$ cat src/rtl/mc_main_control.sv
// Multi-cycle main control FSM for the MIPS-lite core: sequences fetch/decode/execute/memory/writeback
// and drives the datapath control lines, stalling on a ready-handshaked memory with a wait-limit abort.
module mc_main_control #(
    parameter int WAIT_LIMIT = 15,
    parameter int CNT_W      = 4
) (
    input  logic       clk,
    input  logic       reset,
    input  logic [5:0] opcode,
    input  logic [5:0] funct,
    input  logic       mem_ready,
    output logic       memread,
    output logic       memwrite,
    output logic       iord,
    output logic       irwrite,
    output logic       pcwrite,
    output logic       pcwritecond,
    output logic [1:0] pcsource,
    output logic       alusrca,
    output logic [1:0] alusrcb,
    output logic [1:0] aluop,
    output logic       regwrite,
    output logic [1:0] regdst,
    output logic [1:0] memtoreg,
    output logic       illegal_op,
    output logic       mem_err,
    output logic [3:0] state
);

    localparam logic [3:0] S_FETCH   = 4'd0;
    localparam logic [3:0] S_DECODE  = 4'd1;
    localparam logic [3:0] S_MEMADR  = 4'd2;
    localparam logic [3:0] S_MEMRD   = 4'd3;
    localparam logic [3:0] S_MEMWB   = 4'd4;
    localparam logic [3:0] S_MEMWR   = 4'd5;
    localparam logic [3:0] S_EXEC    = 4'd6;
    localparam logic [3:0] S_RWB     = 4'd7;
    localparam logic [3:0] S_BRANCH  = 4'd8;
    localparam logic [3:0] S_JUMP    = 4'd9;
    localparam logic [3:0] S_ADDIEX  = 4'd10;
    localparam logic [3:0] S_ADDIWB  = 4'd11;
    localparam logic [3:0] S_JMADR   = 4'd12;
    localparam logic [3:0] S_JMRD    = 4'd13;
    localparam logic [3:0] S_JMLINK  = 4'd14;

    localparam logic [5:0] OP_RTYPE  = 6'b000000;
    localparam logic [5:0] OP_LW     = 6'b100011;
    localparam logic [5:0] OP_SW     = 6'b101011;
    localparam logic [5:0] OP_BEQ    = 6'b000100;
    localparam logic [5:0] OP_J      = 6'b000010;
    localparam logic [5:0] OP_ADDI   = 6'b001000;
    localparam logic [5:0] FN_JMADD  = 6'b000001;

    logic [3:0]       r_state;
    logic [3:0]       w_nextState;
    logic [CNT_W-1:0] r_waitCnt;
    logic             w_memState;
    logic             w_abort;
    logic             w_illegal;

    assign w_memState = (r_state == S_FETCH) || (r_state == S_MEMRD) ||
                        (r_state == S_MEMWR) || (r_state == S_JMRD);
    assign w_abort    = w_memState && !mem_ready && (r_waitCnt == CNT_W'(WAIT_LIMIT));
    assign w_illegal  = !((opcode == OP_RTYPE) || (opcode == OP_LW) || (opcode == OP_SW) ||
                          (opcode == OP_BEQ) || (opcode == OP_J) || (opcode == OP_ADDI));

    always_comb begin
        w_nextState = S_FETCH;
        case (r_state)
            S_FETCH:  w_nextState = mem_ready ? S_DECODE : S_FETCH;
            S_DECODE: begin
                if ((opcode == OP_LW) || (opcode == OP_SW)) w_nextState = S_MEMADR;
                else if (opcode == OP_RTYPE)                w_nextState = (funct == FN_JMADD) ? S_JMADR : S_EXEC;
                else if (opcode == OP_BEQ)                  w_nextState = S_BRANCH;
                else if (opcode == OP_J)                    w_nextState = S_JUMP;
                else if (opcode == OP_ADDI)                 w_nextState = S_ADDIEX;
                else                                        w_nextState = S_FETCH;
            end
            S_MEMADR: w_nextState = (opcode == OP_SW) ? S_MEMWR : S_MEMRD;
            S_MEMRD:  w_nextState = mem_ready ? S_MEMWB : S_MEMRD;
            S_MEMWR:  w_nextState = mem_ready ? S_FETCH : S_MEMWR;
            S_EXEC:   w_nextState = S_RWB;
            S_ADDIEX: w_nextState = S_ADDIWB;
            S_JMADR:  w_nextState = S_JMRD;
            S_JMRD:   w_nextState = mem_ready ? S_JMLINK : S_JMRD;
            default:  w_nextState = S_FETCH;
        endcase
        // A timed-out access abandons the instruction; nothing downstream gets written.
        if (w_abort) w_nextState = S_FETCH;
    end

    always_ff @(posedge clk) begin
        if (reset) begin
            r_state   <= S_FETCH;
            r_waitCnt <= '0;
        end else begin
            r_state <= w_nextState;
            if (!w_memState || mem_ready || w_abort || (w_nextState != r_state))
                r_waitCnt <= '0;
            else
                r_waitCnt <= r_waitCnt + 1'b1;
        end
    end

    always_comb begin
        memread     = 1'b0;
        memwrite    = 1'b0;
        iord        = 1'b0;
        irwrite     = 1'b0;
        pcwrite     = 1'b0;
        pcwritecond = 1'b0;
        pcsource    = 2'b00;
        alusrca     = 1'b0;
        alusrcb     = 2'b00;
        aluop       = 2'b00;
        regwrite    = 1'b0;
        regdst      = 2'b00;
        memtoreg    = 2'b00;
        illegal_op  = 1'b0;
        mem_err     = 1'b0;
        state       = 4'd0;
        if (!reset) begin
            state   = r_state;
            mem_err = w_abort;
            case (r_state)
                S_FETCH: begin
                    memread = 1'b1;
                    alusrcb = 2'b01;
                    irwrite = mem_ready;
                    pcwrite = mem_ready;
                end
                S_DECODE: begin
                    alusrcb    = 2'b11;
                    illegal_op = w_illegal;
                end
                S_MEMADR, S_ADDIEX: begin
                    alusrca = 1'b1;
                    alusrcb = 2'b10;
                end
                S_MEMRD, S_JMRD: begin
                    memread = 1'b1;
                    iord    = 1'b1;
                end
                S_MEMWR: begin
                    memwrite = 1'b1;
                    iord     = 1'b1;
                end
                S_MEMWB: begin
                    regwrite = 1'b1;
                    memtoreg = 2'b01;
                end
                S_EXEC, S_JMADR: begin
                    alusrca = 1'b1;
                    aluop   = 2'b10;
                end
                S_RWB: begin
                    regwrite = 1'b1;
                    regdst   = 2'b01;
                end
                S_ADDIWB: regwrite = 1'b1;
                S_BRANCH: begin
                    alusrca     = 1'b1;
                    aluop       = 2'b01;
                    pcwritecond = 1'b1;
                    pcsource    = 2'b01;
                end
                S_JUMP: begin
                    pcwrite  = 1'b1;
                    pcsource = 2'b10;
                end
                S_JMLINK: begin
                    regwrite = 1'b1;
                    regdst   = 2'b10;
                    memtoreg = 2'b10;
                    pcwrite  = 1'b1;
                    pcsource = 2'b11;
                end
                default: ;
            endcase
        end
    end

endmodule

$ cat config.mk
export PLATFORM = ihp-sg13g2
export DESIGN_NAME = mc_main_control
export DESIGN_NICKNAME = d
export VERILOG_FILES = /design/src/rtl/mc_main_control.sv
export SDC_FILE = /design/constraint.sdc
export NUM_CORES = 1
export LEC_CHECK = 0
export ABC_AREA = 1
export BUFFER_PORTS_ARGS = -buffer_cell sg13g2_buf_1
export CORE_AREA = 18 18 81 84
export CTS_CLUSTER_SIZE = 4
export DETAILED_ROUTE_END_ITERATION = 7
export DIE_AREA = 0 0 99 102
export PLACE_DENSITY = 0.68
export SYNTH_ARGS = -nofsm -noshare
export SYNTH_HDL_FRONTEND = slang
export SYNTH_SLANG_ARGS = --single-unit
$ cat constraint.sdc
create_clock -name clk -period 3.5 [get_ports clk]
set_clock_uncertainty 0.15 [all_clocks]
set_input_delay 1.05 -clock clk [delete_from_list [all_inputs] [get_ports clk]]
set_output_delay 1.05 -clock clk [all_outputs]
set_load 0.05 [all_outputs]
==> results of run 1 <==
[synthesized netlist by cell type, types with 2 or more instances]
master	instances
nor2_1	35
nand2_1	24
inv_1	15
nand3_1	10
nand2_2	9
nor2b_1	9
dfrbpq_1	8
nor3_1	8
a21oi_1	7
nor2_2	6
buf_1	3
inv_2	2
inv_4	2
nand2b_1	2
nand4_1	2
[sequential cells by signal, summed over array words and instances (netlist names)]
register   flops
r_state        4
r_waitCnt      4
[area by class of cell]
class	instances	share of cell area
flip-flops and latches	8	0.2075
tie cells	8	0.03074
clock buffers	3	0.01441
inverters	19	0.06244
multi-input cells	117	0.5312
repair buffers	40	0.1537
[final timing paths]
path | endpoint | startpoint | slack, ns
worst max-delay path | pcwrite | reset | 0.48
worst min-delay path | r_waitCnt[0] | r_waitCnt[0] | 0.12
worst max register to register | r_waitCnt[1] | r_state[1] | 2.28
worst min register to register | r_waitCnt[0] | r_waitCnt[0] | 0.12
[kinds of logic (layout without fill, tap and decap cells)]
group           Yosys count  count (layout)  synth area share
simple gates            107             107            0.5825
buf+inv                  23              62           0.09591
compound gates            9               9           0.05497
flops                     8               8            0.2526
other cells               1               8          0.004678
xor+xnor                  1               1          0.009357
[routing by layer]
metal | share of wire | track usage | vias up
Metal1 | - | - | 554
Metal2 | 0.54 | 0.1241 | 406
Metal3 | 0.45 | 0.07246 | 12
Metal4 | 0.0072 | 0 | 0
Metal5 | 0 | 0 | -
[stage by stage]
stage	utilization	instance area [um^2]	hold slack (ns)
after floorplan	-	1602	0.09560
after global placement	0.4643	1862	0.1046
after detailed placement	0.4643	1862	0.1080
after CTS	0.4710	1889	0.1227
after global routing	0.4710	1889	0.1487
final	0.4710	1889	0.1177
[where the power goes]
| group | total [uW] | internal, uW | switching, uW |
|---|---|---|---|
| sequential | 127 | 126 | 1.51 |
| combinational | 35.3 | 11.0 | 24.3 |
| clock | 33.6 | 16.9 | 16.6 |
==> out/metrics.csv, run 1 <==
metric;value;unit
outcome;finished clean;
Remaining Overflow, GRT;0;
Final Cycle Share;0.8634;
CP Buf/Inv Count;4;
CP Max Fanout;8;
max-fanout violation count;0;
first-pass GRT wire length;5608;um
post-synthesis cell type count;22;
Register Area;391.9;um^2
CP most frequent cell;buf_1;
WL Metal3;1502;um
area share of the largest cell type after synthesis;0.2526;
WP data arrival;1.82;ns
clk root buf;buf_2;
data required time of the critical path;2.30;ns
area of the multi-input gates;1003;um^2
highest clock rate;330.9;MHz
clk buf depth;2;
Mapped Avg Cell Area;10.41;um^2
DRC viols;0;
sequential-to-total area share from yosys stat;0.2526;
HPWL after DPL;2996;um
ant diodes;0;
fin worst setup slack;0.4783;ns
routed via count;972;
final wirelength;3347;um
Reg clk slew, reported paths;0.05;ns
largest net degree at the start of global routing;9;
final count of negative-setup-slack endpoints;0;
port bufs;38;
Slew Viols, Final;0;
max-cap viol count;0;
GP Congestion;0.5249;
post-cts resize count;0;
Die Ht;102;um
vias in the first global route;999;
CTS tree;built;
Crit path max-delay family;buffers and inverters;
initial antenna violation count;0;
Critical Path Start Type;input pin;
I/O pins;39;
chip width;99;um
slowest CP cell;buf_1;
ys flop type;dfrbpq_1;
post-placement setup slack;0.4769;ns
max_slew headroom;0.9098;
CP peak stage delay;0.21;ns
final hold viol count;0;
final setup TNS;0;ns
Post-Syn Area;1551;um^2
share of cells above drive strength 1;0.1179;
Crit Path Class;input pin to output port;
Final min period;3.022;ns
Layout Nets;212;
post-route ant nets;0;
Hold-fix buffers, CTS;0;
Initial Util;0.3869;
CTS H-Tree Depth;1;
Cell Rows;17;
Tapcells;0;
number of synthesized register bits;8;
routed wl Metal4;24;um
Core Footprint;4010;um^2
die area;10100;um^2
wire length on Metal2;1820;um
Num CTS Buffers;3;
commonest non-fill, non-tap cell in the layout;buf_1;
Placed Cells;192;
Yosys top cell by area;dfrbpq_1;
Least-Margin Pin Slew;0.2261;ns
worst reg2reg path depth;6;
Clk Latency, worst-skew pair;0.14;ns
number of post-CTS setup repair buffers;0;
post-synthesis cell count;149;
Overall Power;196.2;uW
commonest non-fill, non-tap cells in the layout;buf_1 (40), nor2_1 (35), nand2_1 (24), inv_1 (15), nand3_1 (10);
Global Route Usage Sum;0.04787;
Finished Layout Cells;195;
Synth warnings;1;
CTS sink count;8;
drt pass-1 iters;4;
worst hold stages;1;
Area contributors post-synth;dfrbpq_1 (25%), nor2_1 (16%), nand2_1 (11%), nand2_2 (6.3%), nand3_1 (5.8%);
drt wl/cell;17.16;um
RSZ-0062 raised after global routing;false;
post-DR vias/cell;4.985;
Static Leak;0.1330;uW
crit end category;output port;
worst vdd ir;1.066;mV
Initial DRC Count;85;
Layout fillers;285;
worst hold path type;register to register;
Crit path depth;6;
area grow syn2layout;21.75;%
Critical Path, Cell by Cell;buf_1 -> buf_1 -> buf_1 -> nor2_1 -> nand2b_1 -> buf_1;
PwrDens;103.9;nW/um^2
Power figures use the tool's default switching activity.
==> inputs of run 2 (changes only) <==
PLACE_DENSITY = 0.7   (was 0.68)
clock period = 2.56 ns   (was 3.5 ns; I/O delays follow)
==> out/metrics.csv, run 2 (synthesis results as in run 1) <==
metric;value;unit;change
I/O pins;39;;unchanged
commonest non-fill, non-tap cell in the layout;buf_1;;
Num CTS Buffers;3;;unchanged
drt pass-1 iters;4;;unchanged
routed via count;975;;+0.31%
Die Ht;102;um;unchanged
Clk Latency, worst-skew pair;0.15;ns;about the same
Layout Nets;212;;unchanged
Reg clk slew, reported paths;0.05;ns;about the same
Finished Layout Cells;195;;unchanged
post-cts resize count;0;;unchanged
CTS H-Tree Depth;1;;unchanged
initial antenna violation count;0;;unchanged
highest clock rate;425.2;MHz;
routed wl Metal4;24;um;unchanged
WP data arrival;1.43;ns;-0.39 ns
Least-Margin Pin Slew;0.2246;ns;-0.001428 ns
Initial DRC Count;42;;-51%
Critical Path Start Type;input pin;;
final hold viol count;0;;unchanged
chip width;99;um;unchanged
Core Footprint;4010;um^2;unchanged
DRC viols;0;;unchanged
post-DR vias/cell;5.000;;+0.31%
Crit Path Class;input pin to output port;;
PwrDens;138.5;nW/um^2;+33%
wire length on Metal2;2053;um;+13%
share of cells above drive strength 1;0.1590;;+0.04103
outcome;finished clean;;
GP Congestion;0.5096;;-2.9%
Final min period;2.352;ns;
clk buf depth;2;;unchanged
CTS tree;built;;
crit end category;output port;;
post-route ant nets;0;;unchanged
HPWL after DPL;3192;um;+6.5%
Hold-fix buffers, CTS;0;;unchanged
WHS;0.1258;ns;+0.008049 ns
max_slew headroom;0.9104;;about the same
first-pass GRT wire length;5911;um;+5.4%
largest registers;r_state (4), r_waitCnt (4);;
area grow syn2layout;27.49;%;
RSZ-0062 raised after global routing;false;;
drt wl/cell;18.08;um;+5.3%
final wirelength;3525;um;+5.3%
largest net degree at the start of global routing;9;;unchanged
max-fanout violation count;0;;unchanged
final instance area;1978;um^2;+4.7%
commonest non-fill, non-tap cells in the layout;buf_1 (35), nor2_1 (34), nand2_1 (24), inv_1 (14), nand3_1 (10);;
Initial Util;0.3869;;unchanged
clk root buf;buf_2;;
Tapcells;0;;unchanged
Slew Viols, Final;0;;unchanged
Placed Area;1950;um^2;+4.8%
max-cap viol count;0;;unchanged
die area;10100;um^2;unchanged
WL Metal3;1448;um;-3.6%
CTS sink count;8;;unchanged
fin worst setup slack;0.2082;ns;-0.2701 ns
ant diodes;0;;unchanged
Remaining Overflow, GRT;0;;unchanged
number of post-CTS setup repair buffers;0;;unchanged
worst hold path type;register to register;;
Global Route Usage Sum;0.04975;;+0.001877
CP Max Fanout;4;;-4
worst vdd ir;5.163;mV;+380%
data required time of the critical path;1.64;ns;-0.66 ns
Cell Rows;17;;unchanged
port bufs;38;;unchanged
Placed Cells;192;;unchanged
Final Cycle Share;0.9187;;
final count of negative-setup-slack endpoints;0;;unchanged
Static Leak;0.1314;uW;-1.2%
post-placement setup slack;0.2028;ns;-0.2741 ns
final setup TNS;0;ns;unchanged
vias in the first global route;1018;;+1.9%
-- run 2: path summary, 6_finish.rpt --
check | end | slack [ns] | depth (start not counted) | start
max | pcwrite | 0.21 | 7 | reset
min | r_waitCnt[0] | 0.13 | 1 | r_waitCnt[0]
max reg2reg | r_waitCnt[1] | 1.35 | 5 | r_state[1]
min reg2reg | r_waitCnt[0] | 0.13 | 1 | r_waitCnt[0]
-- run 2: metal layers --
layer,vias up,track usage,share of wire
Metal1,553,-,-
Metal2,416,0.1382,0.58
Metal3,6,0.06800,0.41
Metal4,0,0,0.0068
Metal5,-,0,0
-- run 2: power by group --
part	switching, uW	internal (uW)
logic	34.4	17.6
registers	2.15	172
clock network	24.7	23.1
-- run 2: area by class of cell --
cell class / instances / area, um^2
clock buffer: 3 / 27.22
fill: 274 / 2032
inverter: 19 / 119.8
multi-input combinational: 117 / 1009
sequential: 8 / 391.9
tie: 8 / 58.06
timing repair buffer: 40 / 372.0
-- run 2: per-stage QoR --
step,power [uW],util
floorplan,210.2,-
global placement,226.7,0.4864
detailed placement,228.3,0.4864
CTS,275.1,0.4932
global route,285.8,0.4932
finish,273.9,0.4932
-- run 2: worst max-delay path, cell delays in order --
cell      delay [ns]
buf_1           0.09
inv_1           0.11
nand2_1         0.07
inv_1           0.09
a21oi_1         0.11
nand2b_1        0.10
buf_8           0.11
==> inputs of run 3 (changes only) <==
==> constraint.sdc (replaced) <==
create_clock -name clk -period 2.56 [get_ports clk]
set_clock_uncertainty 0.15 [all_clocks]
set_input_delay 0.128 -clock clk [delete_from_list [all_inputs] [get_ports clk]]
set_output_delay 0.128 -clock clk [all_outputs]
set_load 0.05 [all_outputs]
==> out/metrics.csv, run 3 (synthesis results as in run 1) <==
metric;value;unit;change
outcome;finished clean;;
chip width;99;um;unchanged
number of post-CTS setup repair buffers;0;;unchanged
CTS H-Tree Depth;1;;unchanged
data required time of the critical path;2.28;ns;+0.64 ns
Placed Cells;192;;unchanged
HPWL after DPL;3186;um;-0.19%
Cell Rows;17;;unchanged
DRC viols;0;;unchanged
die area;10100;um^2;unchanged
I/O pins;39;;unchanged
Clk network pwr share;0.179;;+0.004
worst hold path type;input pin to register;;
Net Sw Power;61.79;uW;+0.95%
CTS sink count;8;;unchanged
Remaining Overflow, GRT;0;;unchanged
Final min period;1.476;ns;-0.8757 ns
Crit path max-delay family;simple AND/OR/NAND/NOR gates;;
Finished Layout Cells;195;;unchanged
CP most frequent cell;nor2_1;;
RSZ-0062 raised after global routing;false;;
highest clock rate;677.5;MHz;+59%
drt pass-1 iters;4;;unchanged
Sw Share;0.2272;;+0.003808
post-route ant nets;0;;unchanged
Slew Viols, Final;0;;unchanged
Global Route Usage Sum;0.05319;;+0.003442
final hold viol count;0;;unchanged
WP data arrival;1.20;ns;-0.23 ns
Hold-fix buffers, CTS;0;;unchanged
largest net degree at the start of global routing;9;;unchanged
Layout Nets;212;;unchanged
first-pass GRT wire length;6098;um;+3.2%
Core Footprint;4010;um^2;unchanged
final setup TNS;0;ns;unchanged
Critical Path Start Type;register;;
crit end category;output port;;
max_slew headroom;0.9101;;about the same
port bufs;38;;unchanged
Tapcells;0;;unchanged
max-cap viol count;0;;unchanged
largest registers;r_state (4), r_waitCnt (4);;
clk root buf;buf_2;;
Final Cycle Share;0.5766;;-0.3421
area grow syn2layout;21.75;%;
Static Leak;0.1330;uW;+1.2%
commonest non-fill, non-tap cells in the layout;buf_1 (40), nor2_1 (35), nand2_1 (24), inv_1 (15), nand3_1 (10);;
Crit Path Class;register to output port;;
slowest CP cell;dfrbpq_1;;
Least-Margin Pin Slew;0.2253;ns;+0.0006657 ns
final instance area;1889;um^2;-4.5%
share of cells above drive strength 1;0.1179;;-0.04103
ant diodes;0;;unchanged
worst vdd ir;1.543;mV;-70%
commonest non-fill, non-tap cell in the layout;buf_1;;
Reg power frac;0.640;;+0.005
max-fanout violation count;0;;unchanged
routed via count;1044;;+7.1%
Reg clk slew, reported paths;0.05;ns;about the same
Die Ht;102;um;unchanged
CP Buf/Inv Count;1;;-3
clk buf depth;2;;unchanged
Placed Area;1862;um^2;-4.6%
Initial DRC Count;89;;+110%
final wirelength;3563;um;+1.1%
CP Max Fanout;8;;+4
CP peak stage delay;0.26;ns;+0.15 ns
initial antenna violation count;0;;unchanged
Clk Latency, worst-skew pair;0.15;ns;about the same
combinational share of power;0.180;;-0.010
Initial Util;0.3869;;unchanged
drt wl/cell;18.27;um;+1.1%
Num CTS Buffers;3;;unchanged
final count of negative-setup-slack endpoints;0;;unchanged
P_int;210.0;uW;-1.2%
CTS tree;built;;
post-DR vias/cell;5.354;;+7.1%
PwrDens;144.0;nW/um^2;+3.9%
Critical Path, Cell by Cell;nor2_1 -> nand3_1 -> nor2_1 -> nand2b_1 -> buf_1;;
vias in the first global route;1051;;+3.2%
GP Congestion;0.5089;;-0.14%
post-cts resize count;0;;unchanged
run 3: cell count changes in the layout (fill, tap and decap cells not counted):
| cell | delta |
|---|---|
| buf_1 | +5 |
| a21o_2 | -1 |
| buf_8 | -5 |
| nor2_1 | +1 |
| a21o_1 | +1 |
| nor2_2 | -1 |
| inv_1 | +1 |
| inv_2 | -1 |
run 3: final cells by class:
cell class / instances / area, um^2
Tie cell: 8 / 58.06
Clock buffer: 3 / 27.22
Timing Repair Buffer: 40 / 290.3
Inverter: 19 / 117.9
Multi-Input combinational cell: 117 / 1003
Fill cell: 279 / 2121
Sequential cell: 8 / 391.9
run 3: worst reg2reg max path, delay by kind of cell, from the launching register on:
kind             cells  stage delay (ns)
and+or+nand+nor      5             0.64
DFF                  1             0.26
run 3: through the flow:
stage | hold WS, ns | total power, uW | setup WS, ns | util
floorplan | 0.09560 | 210.0 | 0.9903 | -
global placement | 0.1102 | 224.2 | 1.295 | 0.4643
detailed placement | 0.1232 | 225.2 | 1.269 | 0.4643
CTS | 0.1364 | 272.5 | 1.090 | 0.4710
global route | 0.1546 | 284.5 | 0.9638 | 0.4710
finish | 0.1328 | 271.9 | 1.084 | 0.4710
run 3: path summary, 6_finish.rpt:
check,from,cells past startpoint,slack [ns],endpoint
max reg2reg,r_state[1],5,1.37,r_waitCnt[1]
min reg2reg,r_waitCnt[0],1,0.14,r_waitCnt[0]
max,r_state[1],5,1.08,pcwrite
min,opcode[3],4,0.13,r_state[2]
run 3: metal layers:
metal | GRT usage | vias to the layer above | wire [um]
Metal3 | 0.07358 | 36 | 1526
Metal1 | - | 557 | -
Metal2 | 0.1429 | 451 | 1799
Metal5 | 0 | - | 0
Metal4 | 0.003761 | 0 | 238
run 3: power by group through the flow:
stage,sequential [uW],combinational (uW),clock (uW)
floorplan,176,34.2,0
global placement,176,47.9,0
detailed placement,176,48.7,0
CTS,174,48.9,49.5
global route,174,54.4,56.0
finish,174,49.0,48.8
